**src/rtl/lsu_initiator.sv**
```systemverilog
`default_nettype none
// ============================================================================
// lsu_initiator : load/store initiator between execute stage and data RAM
// Rev 1.0
// ============================================================================
module lsu_initiator #(
  parameter int ADDR_WIDTH   = 12,
  parameter bit CHECK_BOUNDS = 1'b1
) (
  input  logic        clk,
  input  logic        rstn,
  input  logic        req_valid,
  output logic        req_ready,
  input  logic        req_load,
  input  logic        req_store,
  input  logic [2:0]  req_funct3,
  input  logic [31:0] req_base,
  input  logic [31:0] req_offset,
  input  logic [31:0] req_wdata,
  output logic        rsp_valid,
  output logic [31:0] rsp_rdata,
  output logic        rsp_misaligned,
  output logic        rsp_illegal,
  output logic        rsp_fault,
  output logic [31:0] rsp_addr,
  output logic        mem_load,
  output logic        mem_store,
  output logic [2:0]  mem_access,
  output logic [31:0] mem_addr,
  output logic [31:0] mem_wdata,
  input  logic [31:0] mem_rdata
);

  localparam logic [1:0] c_st_idle    = 2'd0;
  localparam logic [1:0] c_st_issue   = 2'd1;
  localparam logic [1:0] c_st_capture = 2'd2;
  localparam logic [1:0] c_st_resp    = 2'd3;
  localparam logic [2:0] c_acc_word   = 3'b010;

  logic [1:0]  r_state;
  logic [1:0]  w_next;
  logic [31:0] r_eff;
  logic [31:0] r_wdata;
  logic [2:0]  r_funct3;
  logic        r_is_load;
  logic [31:0] r_rsp_rdata;
  logic [31:0] r_rsp_addr;
  logic        r_rsp_mis;
  logic        r_rsp_ill;
  logic        r_rsp_flt;

  logic [31:0] w_eff;
  logic        w_accept;
  logic        w_ill;
  logic        w_mis_raw;
  logic        w_oob;
  logic        w_err;
  logic [31:0] w_shifted;
  logic [7:0]  w_byte;
  logic [15:0] w_half;
  logic [31:0] w_ext;

  assign w_eff     = req_base + req_offset;
  assign req_ready = (r_state == c_st_idle) && rstn;
  assign w_accept  = req_valid && req_ready;

  assign w_ill = (req_load == req_store) || (req_funct3 == 3'b011) ||
                 (req_funct3 == 3'b110) || (req_funct3 == 3'b111) ||
                 (req_store && req_funct3[2]);
  assign w_mis_raw = ((req_funct3[1:0] == 2'b01) && w_eff[0]) ||
                     ((req_funct3[1:0] == 2'b10) && (w_eff[1:0] != 2'b00));

  generate
    if (CHECK_BOUNDS && (ADDR_WIDTH < 32)) begin : g_bounds
      assign w_oob = |w_eff[31:ADDR_WIDTH];
    end else begin : g_no_bounds
      assign w_oob = 1'b0;
    end
  endgenerate

  assign w_err = w_ill || w_mis_raw || w_oob;

  // RAM returns the whole aligned word; pick the lane addressed by the request
  assign w_shifted = mem_rdata >> {r_eff[1:0], 3'b000};
  assign w_byte    = w_shifted[7:0];
  assign w_half    = r_eff[1] ? mem_rdata[31:16] : mem_rdata[15:0];

  always_comb begin
    w_ext = mem_rdata;
    case (r_funct3)
      3'b000:  w_ext = {{24{w_byte[7]}}, w_byte};
      3'b100:  w_ext = {24'd0, w_byte};
      3'b001:  w_ext = {{16{w_half[15]}}, w_half};
      3'b101:  w_ext = {16'd0, w_half};
      default: w_ext = mem_rdata;
    endcase
  end

  always_ff @(posedge clk) begin
    if (!rstn) r_state <= c_st_idle;
    else       r_state <= w_next;
  end

  always_comb begin
    w_next = r_state;
    case (r_state)
      c_st_idle:    if (w_accept) w_next = w_err ? c_st_resp : c_st_issue;
      c_st_issue:   w_next = r_is_load ? c_st_capture : c_st_resp;
      c_st_capture: w_next = c_st_resp;
      default:      w_next = c_st_idle;
    endcase
  end

  // Response registers change only when entering RESP, so they hold between responses
  always_ff @(posedge clk) begin
    if (!rstn) begin
      r_eff       <= 32'd0;
      r_wdata     <= 32'd0;
      r_funct3    <= 3'd0;
      r_is_load   <= 1'b0;
      r_rsp_rdata <= 32'd0;
      r_rsp_addr  <= 32'd0;
      r_rsp_mis   <= 1'b0;
      r_rsp_ill   <= 1'b0;
      r_rsp_flt   <= 1'b0;
    end else begin
      if (w_accept) begin
        r_eff     <= w_eff;
        r_wdata   <= req_wdata;
        r_funct3  <= req_funct3;
        r_is_load <= req_load;
      end
      if (w_accept && w_err) begin
        r_rsp_rdata <= 32'd0;
        r_rsp_addr  <= w_eff;
        r_rsp_ill   <= w_ill;
        r_rsp_mis   <= !w_ill && w_mis_raw;
        r_rsp_flt   <= !w_ill && !w_mis_raw && w_oob;
      end
      if ((r_state == c_st_issue) && !r_is_load) begin
        r_rsp_rdata <= 32'd0;
        r_rsp_addr  <= r_eff;
        r_rsp_ill   <= 1'b0;
        r_rsp_mis   <= 1'b0;
        r_rsp_flt   <= 1'b0;
      end
      if (r_state == c_st_capture) begin
        r_rsp_rdata <= w_ext;
        r_rsp_addr  <= r_eff;
        r_rsp_ill   <= 1'b0;
        r_rsp_mis   <= 1'b0;
        r_rsp_flt   <= 1'b0;
      end
    end
  end

  always_comb begin
    rsp_valid  = (r_state == c_st_resp);
    mem_load   = 1'b0;
    mem_store  = 1'b0;
    mem_access = 3'd0;
    mem_addr   = 32'd0;
    mem_wdata  = 32'd0;
    if (r_state == c_st_issue) begin
      if (r_is_load) begin
        mem_load   = 1'b1;
        mem_access = c_acc_word;
        mem_addr   = {r_eff[31:2], 2'b00};
      end else begin
        mem_store  = 1'b1;
        mem_access = r_funct3;
        mem_addr   = r_eff;
        mem_wdata  = r_wdata;
      end
    end
  end

  assign rsp_rdata      = r_rsp_rdata;
  assign rsp_addr       = r_rsp_addr;
  assign rsp_misaligned = r_rsp_mis;
  assign rsp_illegal    = r_rsp_ill;
  assign rsp_fault      = r_rsp_flt;

endmodule
`default_nettype wire

```
**config.mk**
```make
export PLATFORM = asap7
export DESIGN_NAME = lsu_initiator
export DESIGN_NICKNAME = d
export VERILOG_FILES = /design/src/rtl/lsu_initiator.sv
export SDC_FILE = /design/constraint.sdc
export NUM_CORES = 1
export LEC_CHECK = 0
export BUFFER_PORTS_ARGS = -buffer_cell BUFx2_ASAP7_75t_R
export CAP_MARGIN = 10
export CORE_ASPECT_RATIO = 2
export CORE_MARGIN = 1.2
export CORE_UTILIZATION = 50
export CORNER = WC
export DETAILED_ROUTE_END_ITERATION = 7
export GPL_ROUTABILITY_DRIVEN = 0
export PLACE_DENSITY = 0.79
export SYNTH_ARGS = -nofsm -noshare
export SYNTH_HDL_FRONTEND = slang
export SYNTH_SLANG_ARGS = --single-unit
```
**constraint.sdc**
```tcl
# times in ps, capacitances in fF
create_clock -name clk -period 646 [get_ports clk]
set_input_delay 32.3 -clock clk [delete_from_list [all_inputs] [get_ports clk]]
set_output_delay 32.3 -clock clk [all_outputs]
set_load 2 [all_outputs]
```
==> impl_results.rst, run 1 <==
.. list-table::
   :header-rows: 1

   * - Metric
     - Value
   * - Startpoint of the worst register-to-register path
     - r_state[1]
   * - Maximum vdd drop
     - 0.00211 V
   * - Worst setup slack after layout
     - 0.223 ps
   * - Post-layout instance count excluding filler cells
     - 1871
   * - Clock-pin slew reported for the worst setup and hold paths after clock tree synthesis
     - 18 ps
   * - Sequential element share of the synthesized area
     - 0.288
   * - Antenna cell count
     - 0
   * - WS Path Type
     - primary input to register
   * - Number of vias per cell after detailed routing
     - 6.94
   * - Wire length per cell
     - 2.13 um
   * - Pwr dens
     - 4300 mW/mm^2
   * - Slew margin rel.
     - 0.167
   * - Upper clock frequency limit
     - 1.55 GHz
   * - Global-route track usage on M2
     - 0.242
   * - Overall routed net length
     - 3.99 mm
   * - First-pass GRT wire length
     - 6.07 mm
   * - Shortest period the worst path allows
     - 646 ps
   * - Largest clock skew in the final design
     - 9.16 ps
   * - Share of cells above drive strength 1
     - 0.487
   * - Core box area
     - 272 sq um
   * - Number of buffers inserted during clock tree synthesis
     - 17
   * - Final count of negative-setup-slack endpoints
     - 0
   * - Total global routing track utilization
     - 0.128
   * - Antenna Violating Nets Remaining
     - 0
   * - Post-placement worst setup slack
     - -103 ps
   * - Area grow syn2layout
     - 34.3%
   * - Category of the worst setup path launch point
     - primary input
   * - Number of iterations in the first detailed-routing pass
     - 6
   * - Summed negative setup slack over all endpoints
     - 0 ps
   * - Die width
     - 14.2 um
   * - Mean Syn Cell Area
     - 0.115 sq um
   * - Count of endpoints failing hold in the final timing report
     - 0
   * - Vias in the first global route
     - 12300
   * - Max-slew violation count
     - 0
   * - Class of the tightest hold or removal check
     - primary input to register
   * - CP Data Required Time
     - 739 ps
   * - Cell total after placement
     - 1729
   * - Grt M4 use
     - 0.0360
   * - Final core utilization
     - 0.685
   * - Number of clock sinks
     - 137
   * - Top-level I/O count
     - 274
   * - Final cycle utilization of the critical path
     - 1.00
   * - Die footprint
     - 368 sq um
   * - Busiest metal layer after global routing
     - M3
   * - Pin count of the biggest net entering global routing
     - 110
   * - Number of placement rows
     - 86
   * - Number of I/O port buffers
     - 273
   * - Distinct cells, synth
     - 38
   * - Routing usage on M3
     - 0.295
   * - DR DRC count
     - 0
   * - Root Driver
     - BUFx8
   * - Arr. time, crit path
     - 739 ps
   * - Max Root-Sink Buffers
     - 2
   * - Pleak
     - 2430 nW
   * - Measured slew at the worst slew-check pin
     - 267 ps
   * - CTS tree
     - done
   * - Number of synthesized register bits
     - 137
   * - Mapped cell area
     - 139 sq um
   * - Worst Min Path Start
     - req_wdata[15]
   * - Gr ovfl total
     - 0
   * - Vias
     - 13000
   * - H-tree depth reported by CTS
     - 4
   * - Post-Syn Nets
     - 1342
   * - Setup repair after global routing missed its margin
     - yes
   * - Status
     - finished clean
   * - Initial standard-cell utilization of the core
     - 0.510
   * - Clock insertion delay at the later pin of the skew report
     - 115 ps
   * - Crit path capture type
     - register
   * - Nets@finish
     - 1823
   * - Critical Path Source
     - req_offset[3]
   * - Number of instances in the synthesized netlist
     - 1205
   * - Die H
     - 26.0 um
   * - Initial DRC count
     - 300
   * - Max-cap violations
     - 0
   * - Half-perimeter wire length after placement
     - 2.99 mm
   * - Yosys Warn Count
     - 1
   * - Crit Path Max Fanout
     - 46
synthesized netlist by cell type, drive strengths merged:
cell type / number / area (sq um)
AO22: 3 / 0.394
OR3: 9 / 0.787
OA211: 10 / 1.17
OA21: 19 / 1.94
XNOR2: 14 / 2.26
AND3: 201 / 17.6
MAJ: 23 / 3.02
AOI221: 3 / 0.612
NAND2: 43 / 3.76
OR2: 49 / 4.29
AOI21: 42 / 4.90
OR5: 4 / 0.467
NOR3: 2 / 0.321
INV: 157 / 6.87
AND4: 10 / 1.04
NAND3: 1 / 0.160
OR4: 4 / 0.408
AO21: 185 / 16.2
XOR2: 44 / 7.07
BUF: 79 / 5.96
NOR2: 6 / 0.525
AND2: 81 / 7.09
AOI211: 7 / 1.22
OA31: 1 / 0.219
AO221: 39 / 5.69
AO31: 4 / 0.933
AO211: 3 / 0.700
OAI21: 5 / 0.583
AOI22: 8 / 1.17
FA: 1 / 0.204
AO32: 10 / 1.17
DFFHQN: 137 / 39.9
OA22: 1 / 0.146
power breakdown:
part	switching (W)	leakage [nW]	total [W]	internal, W
clock network	0.0000911	171	0.000290	0.000199
registers	0.00000767	366	0.000246	0.000238
logic	0.000136	1890	0.000266	0.000129
total	0.000234	2430	0.000802	0.000565
kinds of logic (layout without fill, tap and decap cells):
logic type                 Yosys count  in the layout  synth area share
adders and majority gates           24             24            0.0232
xor gates and xnor gates            58             58            0.0672
DFF                                137            137             0.288
AOI/OAI and AO/OA                  340            340             0.267
and+or+nand+nor                    410            410             0.262
buffers and inverters              236            730            0.0925
worst max-delay path, stage by stage:
cell and delay (ps):
BUFx2 32, XOR2x2 54, AND4x1 52, AO21x1 41, AOI221x1 57, AO21x1 65, XNOR2x1 42, OR5x1 72
OR5x1 66, OR3x1 58, BUFx10 49, AND3x1 43, AO221x1 48
path summary, 6_finish.rpt:
path | endpoint | cells after the start | slack, ps
setup / recovery | rsp_addr[3] | 13 | 0.2
hold reg to reg | rsp_illegal | 2 | 99
hold / removal | r_wdata[15] | 4 | 5
setup reg to reg | rsp_rdata[25] | 8 | 68
stage by stage:
step | instance area, sq um | total power [W] | hold WS (ps)
final | 186 | 0.000802 | 4.62
after global routing | 186 | 0.000822 | 0.137
after CTS | 186 | 0.000801 | 0.207
after detailed placement | 170 | 0.000505 | 71.0
after global placement | 170 | 0.000502 | 70.9
after floorplan | 140 | 0.000431 | 42.6
layout make-up:
class                   instances  area [sq um]
inverters                     157          6.94
clock buffers                  26          7.54
well taps                     172          5.02
clock inverters                 6         0.467
multi-input cells             832          86.1
fillers                      1511          85.7
flip-flops and latches        137          40.0
repair buffers                541          40.4
layout by cell type, fill, tap and decap left out, types with 5 or more instances in the layout:
| cell | n |
|---|---|
| MAJx2 | 23 |
| XNOR2x2 | 13 |
| BUFx16f | 16 |
| BUFx3 | 16 |
| OA21x2 | 19 |
| AOI21x1 | 42 |
| OR2x2 | 49 |
| AND2x2 | 80 |
| INVx3 | 6 |
| NAND2x1 | 43 |
| AO21x1 | 185 |
| INVx1 | 153 |
| XOR2x2 | 43 |
| OR3x1 | 9 |
| AND3x1 | 201 |
| DFFHQNx1 | 135 |
| AOI22x1 | 8 |
| AND4x1 | 9 |
| BUFx2 | 517 |
| NOR2x1 | 6 |
| AO221x1 | 39 |
| OA211x2 | 10 |
| AOI211x1 | 7 |
| AO32x1 | 10 |
| OAI21x1 | 5 |
layer usage:
layer  wire [um]  vias up
M1             -     5104
M5           173        0
M3          2160      910
M6             0        0
M7             0        -
M4           462      150
M2          1190     6823
registers in the layout (all words and copies together) (netlist names):
signal	cells
rsp_fault	1
r_eff	32
r_is_load	1
r_state	2
rsp_illegal	1
r_wdata	32
r_funct3	3
rsp_rdata	32
rsp_addr	32
rsp_misaligned	1
timing repair:
item,in CTS,in global routing
resized for setup,0,11
hold buffers,107,1
setup buffers,0,1
endpoints found under the hold margin,68,1
endpoints found under the setup margin,0,102
Power figures use the tool's default switching activity.
==> run 2: changes to the inputs <==
- PLACE_DENSITY: 0.79 -> 0.87
==> run 2 against run 1 <==
Net effect: sequential cell count unchanged; wire length up 2.1%; sequential power about the same; register-to-register slack better by 11 ps; via count up 1.3%; final cell count up 0.43%; first-iteration DRC count up 22%; final area up 0.90%; sequential share of layout area down 0.19 points; clock skew down 0.98 ps; non-clock buffer count up 8; the run now ends with negative setup slack unresolved.
==> impl_results.rst, run 2 (synthesis results as in run 1) <==
.. list-table::
   :header-rows: 1

   * - Metric
     - Value
   * - Number of I/O port buffers
     - 273
   * - Clock insertion delay at the later pin of the skew report
     - 112 ps
   * - Root Driver
     - BUFx8
   * - Top-level I/O count
     - 274
   * - Maximum vdd drop
     - 0.00221 V
   * - Status
     - complete, but fails checks
   * - Global-route track usage on M2
     - 0.236
   * - Standard cell with the maximum stage delay on the critical path
     - OR5x1
   * - Crit Path Max Fanout
     - 11
   * - Die H
     - 26.0 um
   * - Wire length per cell
     - 2.17 um
   * - Max-cap violations
     - 0
   * - Core box area
     - 272 sq um
   * - Commonest cells after routing, fill and taps aside
     - BUFx2 (511), AND3x1 (201), AO21x1 (184)
   * - Number of clock sinks
     - 137
   * - Die width
     - 14.2 um
   * - Final cycle utilization of the critical path
     - 1.01
   * - DR DRC count
     - 0
   * - Clock-pin slew reported for the worst setup and hold paths after clock tree synthesis
     - 18 ps
   * - Number of vias per cell after detailed routing
     - 7.00
   * - Capture point of the worst reg-to-reg path
     - rsp_rdata[12]
   * - Buf/Inv on CP
     - 4
   * - Number of placement rows
     - 86
   * - CTS tree
     - done
   * - Startpoint of the worst register-to-register path
     - r_state[1]
   * - First-pass GRT wire length
     - 6.06 mm
   * - Vias
     - 13200
   * - Length in cells of the worst reg-to-reg path
     - 11
   * - Cell total after placement
     - 1725
   * - Crit path capture type
     - register
   * - Worst Min Path Start
     - req_valid
   * - Max-slew violation count
     - 0
   * - Antenna Violating Nets Remaining
     - 0
   * - Post-placement worst setup slack
     - -95.3 ps
   * - Setup repair after global routing missed its margin
     - yes
   * - Initial DRC count
     - 367
   * - Die footprint
     - 368 sq um
   * - Pin count of the biggest net entering global routing
     - 103
   * - Number of iterations in the first detailed-routing pass
     - 4
   * - H-tree depth reported by CTS
     - 4
   * - Area grow syn2layout
     - 35.5%
   * - Half-perimeter wire length after placement
     - 3.01 mm
   * - Routing usage on M3
     - 0.300
   * - CP Data Required Time
     - 719 ps
   * - Worst setup slack after layout
     - -4.32 ps
   * - Upper clock frequency limit
     - 1.54 GHz
   * - Busiest metal layer after global routing
     - M3
   * - Initial standard-cell utilization of the core
     - 0.510
   * - Final count of negative-setup-slack endpoints
     - 23
   * - Count of endpoints failing hold in the final timing report
     - 0
   * - Pleak
     - 2490 nW
   * - Max Root-Sink Buffers
     - 2
   * - Arr. time, crit path
     - 723 ps
   * - WS Path Type
     - primary input to register
   * - Measured slew at the worst slew-check pin
     - 241 ps
   * - Cell type group with the largest total delay on the critical path
     - simple AND/OR/NAND/NOR gates
   * - Vias in the first global route
     - 12400
   * - Total chip power
     - 0.000788 W
   * - Grt M4 use
     - 0.0392
   * - Number of cells on the worst hold path
     - 3
   * - Gr ovfl total
     - 0
   * - Critical path, cell by cell
     - BUFx12f -> AND2x4 -> FAx1 -> INVx1 -> AO221x1 -> AO31x2 -> AO21x1 -> AO21x1 -> XOR2x2 -> OR5x1 -> OR5x1 -> OR3x2 -> BUFx12f -> BUFx12f -> AO21x1 -> AOI21x1
   * - Largest clock skew in the final design
     - 8.18 ps
   * - Total global routing track utilization
     - 0.128
   * - Antenna cell count
     - 0
   * - Most common library cell in the layout ignoring fill and taps
     - BUFx2
   * - WHS Endpoint
     - r_state[0]
   * - Shortest period the worst path allows
     - 650 ps
   * - Violated checks
     - negative setup slack
   * - Class of the tightest hold or removal check
     - primary input to register
   * - Nets@finish
     - 1831
   * - Share of cells above drive strength 1
     - 0.491
   * - Worst reg2reg setup slack
     - 79 ps
   * - Overall routed net length
     - 4.08 mm
   * - Number of buffers inserted during clock tree synthesis
     - 17
   * - Category of the worst setup path launch point
     - primary input
   * - Biggest cell delay along the critical path
     - 79 ps
   * - Slew margin rel.
     - 0.248
   * - Post-layout instance count excluding filler cells
     - 1879
   * - Pwr dens
     - 4190 mW/mm^2
run 2: changes by cell type in the layout (fill, tap and decap cells not counted), sizes merged:
cell and delta:
BUF +7, INV +1
run 2: layer usage:
| layer | routed length, um | up-vias |
|---|---|---|
| M7 | 0 | - |
| M6 | 0 | 0 |
| M5 | 189 | 0 |
| M4 | 477 | 174 |
| M3 | 2230 | 981 |
| M2 | 1180 | 6880 |
| M1 | - | 5120 |
run 2: cell type report:
class / instances / area (sq um)
well taps: 172 / 5.02
clock buffers: 25 / 6.97
fillers: 1390 / 84.0
inverters: 157 / 6.94
clock inverters: 7 / 0.569
flip-flops and latches: 137 / 40.0
repair buffers: 549 / 42.5
multi-input cells: 832 / 86.1
run 2: tightest hold or removal path, cell delays in order:
cell and delay, ps:
BUFx2 29, OA21x2 37, OA21x2 34
run 2: worst max-delay path by stage:
stage | start | to | cells past startpoint | slack [ps]
floorplan | req_base[0] | rsp_addr[22] | 14 | -44
global placement | req_base[0] | rsp_rdata[24] | 15 | -87
detailed placement | req_base[0] | rsp_rdata[1] | 15 | -95
CTS | req_base[0] | rsp_rdata[1] | 15 | 12
global route | req_offset[0] | rsp_addr[17] | 15 | -14
finish | req_offset[0] | rsp_rdata[12] | 16 | -4
run 2: what timing repair did:
item | in CTS | in global routing
setup buffers | 0 | 5
resized for setup | 0 | 38
endpoints found under the hold margin | 67 | 0
hold buffers | 108 | 0
setup endpoints to repair | 0 | 49
run 2: report_power, final:
| group | leakage [nW] | switching, W | internal (W) |
|---|---|---|---|
| Sequential | 366 | 0.00000780 | 0.000238 |
| Clock | 159 | 0.0000912 | 0.000182 |
| Combinational | 1960 | 0.000136 | 0.000130 |
run 2: stage by stage:
step	TNS [ps]	instance area [sq um]	hold WS (ps)	util
final	-26.5	188	3.18	0.691
after detailed placement	-6070	170	71.1	0.624
after global routing	-669	188	0.119	0.691
after floorplan	-2532	140	42.6	-
after global placement	-5546	170	70.7	0.624
after CTS	0	185	0.0654	0.681
==> run 3: changes to the inputs <==
- CORE_UTILIZATION: 50 -> 56
- PLACE_DENSITY: 0.87 -> 0.92
- clock period: 646 -> 760 ps (I/O delays scaled with it)
==> run 3 against run 2 <==
Net effect: the run now ends clean; sequential power is 15% lower; sequential share of layout area is 1.4 points higher; largest power group unchanged; global-route usage is 0.86 points higher; critical endpoint is now rsp_rdata[3]; power is 15% lower; core utilization is 3.8 points higher; register-to-register slack better by 86 ps; combinational power is 22% lower; first-iteration DRC count is 31% lower.
==> impl_results.rst, run 3 (synthesis results as in run 1) <==
.. list-table::
   :header-rows: 1

   * - Metric
     - Value
   * - Routed length on M4
     - 438 um
   * - Largest clock skew in the final design
     - 10.1 ps
   * - Shortest period the worst path allows
     - 682 ps
   * - Wire length per cell
     - 2.22 um
   * - Category of the worst setup path launch point
     - primary input
   * - H-tree depth reported by CTS
     - 4
   * - Number of vias per cell after detailed routing
     - 7.19
   * - Setup repair after global routing missed its margin
     - no
   * - Cell total after placement
     - 1601
   * - Die width
     - 13.5 um
   * - Max-cap violations
     - 0
   * - Final count of negative-setup-slack endpoints
     - 0
   * - Number of placement rows
     - 81
   * - Antenna Violating Nets Remaining
     - 0
   * - Post-layout instance count excluding filler cells
     - 1736
   * - Measured slew at the worst slew-check pin
     - 250 ps
   * - Count of endpoints failing hold in the final timing report
     - 0
   * - Commonest cells after routing, fill and taps aside
     - BUFx2 (411), AND3x1 (201), AO21x1 (185)
   * - Core box area
     - 242 sq um
   * - Final cycle utilization of the critical path
     - 0.897
   * - CP Data Required Time
     - 834 ps
   * - Clock insertion delay at the later pin of the skew report
     - 114 ps
   * - Max-slew violation count
     - 0
   * - Class of the tightest hold or removal check
     - primary input to register
   * - Clock-pin slew reported for the worst setup and hold paths after clock tree synthesis
     - 18 ps
   * - Status
     - finished clean
   * - First-pass GRT wire length
     - 5.93 mm
   * - Total global routing track utilization
     - 0.137
   * - Share of cells above drive strength 1
     - 0.446
   * - Vias in the first global route
     - 11800
   * - Pin count of the biggest net entering global routing
     - 110
   * - Gr ovfl total
     - 0
   * - Most common library cell in the layout ignoring fill and taps
     - BUFx2
   * - Uppermost layer routed
     - M5
   * - Crit path capture type
     - register
   * - Top-level I/O count
     - 274
   * - Area grow syn2layout
     - 27.1%
   * - Overall routed net length
     - 3.86 mm
   * - Nets@finish
     - 1698
   * - Vias
     - 12500
   * - Slew margin rel.
     - 0.218
   * - Number of buffers inserted for hold repair after clock tree synthesis
     - 103
   * - Number of buffers inserted during clock tree synthesis
     - 17
   * - Maximum vdd drop
     - 0.00357 V
   * - Worst setup slack after layout
     - 78.3 ps
   * - Die footprint
     - 334 sq um
   * - Number of iterations in the first detailed-routing pass
     - 4
   * - Initial DRC count
     - 254
   * - Pleak
     - 2270 nW
   * - Arr. time, crit path
     - 756 ps
   * - Number of I/O port buffers
     - 273
   * - Pwr dens
     - 3790 mW/mm^2
   * - Half-perimeter wire length after placement
     - 2.83 mm
   * - CTS-repair resized insts
     - 0
   * - CTS tree
     - done
   * - Crit Path Max Fanout
     - 46
   * - WS Path Type
     - primary input to register
   * - Root Driver
     - BUFx8
   * - Upper clock frequency limit
     - 1.47 GHz
   * - Die H
     - 24.7 um
   * - Number of clock sinks
     - 137
   * - Post-placement worst setup slack
     - -10.5 ps
   * - Antenna cell count
     - 0
   * - Initial standard-cell utilization of the core
     - 0.573
   * - M2 routed wirelength after detailed routing
     - 1.16 mm
   * - Total length of routed M3 wires
     - 2.09 mm
   * - DR DRC count
     - 0
   * - Count of buffers added by post-CTS timing repair for setup
     - 0
   * - Max Root-Sink Buffers
     - 2
-- run 3: critical path: stages --
cell and delay [ps]:
BUFx2 25, AND2x2 32, FAx1 42, INVx1 31, AO221x1 55, AO31x2 39
AO21x1 44, NAND2x1 26, XNOR2x2 62, OR5x1 72, OR5x1 77, OR3x1 59
BUFx6f 47, AO21x1 56, AOI21x1 22
-- run 3: routing by layer --
| metal | up-vias | track usage |
|---|---|---|
| M5 | 0 | 0.0446 |
| M3 | 884 | 0.312 |
| M2 | 6575 | 0.257 |
| M7 | - | 0 |
| M6 | 0 | 0 |
| M1 | 4854 | - |
| M4 | 163 | 0.0445 |
-- run 3: layout make-up --
type	count	area, sq um
clock buffers	27	7.74
multi-input cells	832	86.0
well taps	162	4.72
inverters	157	6.94
flip-flops and latches	137	40.0
repair buffers	416	30.7
fillers	1176	65.7
clock inverters	5	0.408
-- run 3: report_power, final --
| part | switching (W) | internal (W) |
|---|---|---|
| Clock | 0.0000765 | 0.000173 |
| Sequential | 0.00000790 | 0.000202 |
| Combinational | 0.000110 | 0.0000977 |
-- run 3: worst paths after layout --
path / endpoint / from / cells after the start / slack [ps]
worst max-delay path: rsp_rdata[3] / req_base[0] / 15 / 78
worst min-delay path: r_state[0] / req_valid / 3 / 8
worst max register to register: rsp_rdata[19] / r_eff[1] / 9 / 165
worst min register to register: rsp_misaligned / rsp_misaligned / 2 / 98
-- run 3: through the flow --
step                      utilization  TNS (ps)  hold WS [ps]  area, sq um  total power (W)
final                           0.729         0          7.68          176         0.000670
after detailed placement        0.664      -344          76.6          161         0.000415
after global routing            0.729         0          4.61          176         0.000686
after CTS                       0.729         0          4.30          176         0.000669
after floorplan                     -         0          48.3          139         0.000366
after global placement          0.664         0          76.4          161         0.000412
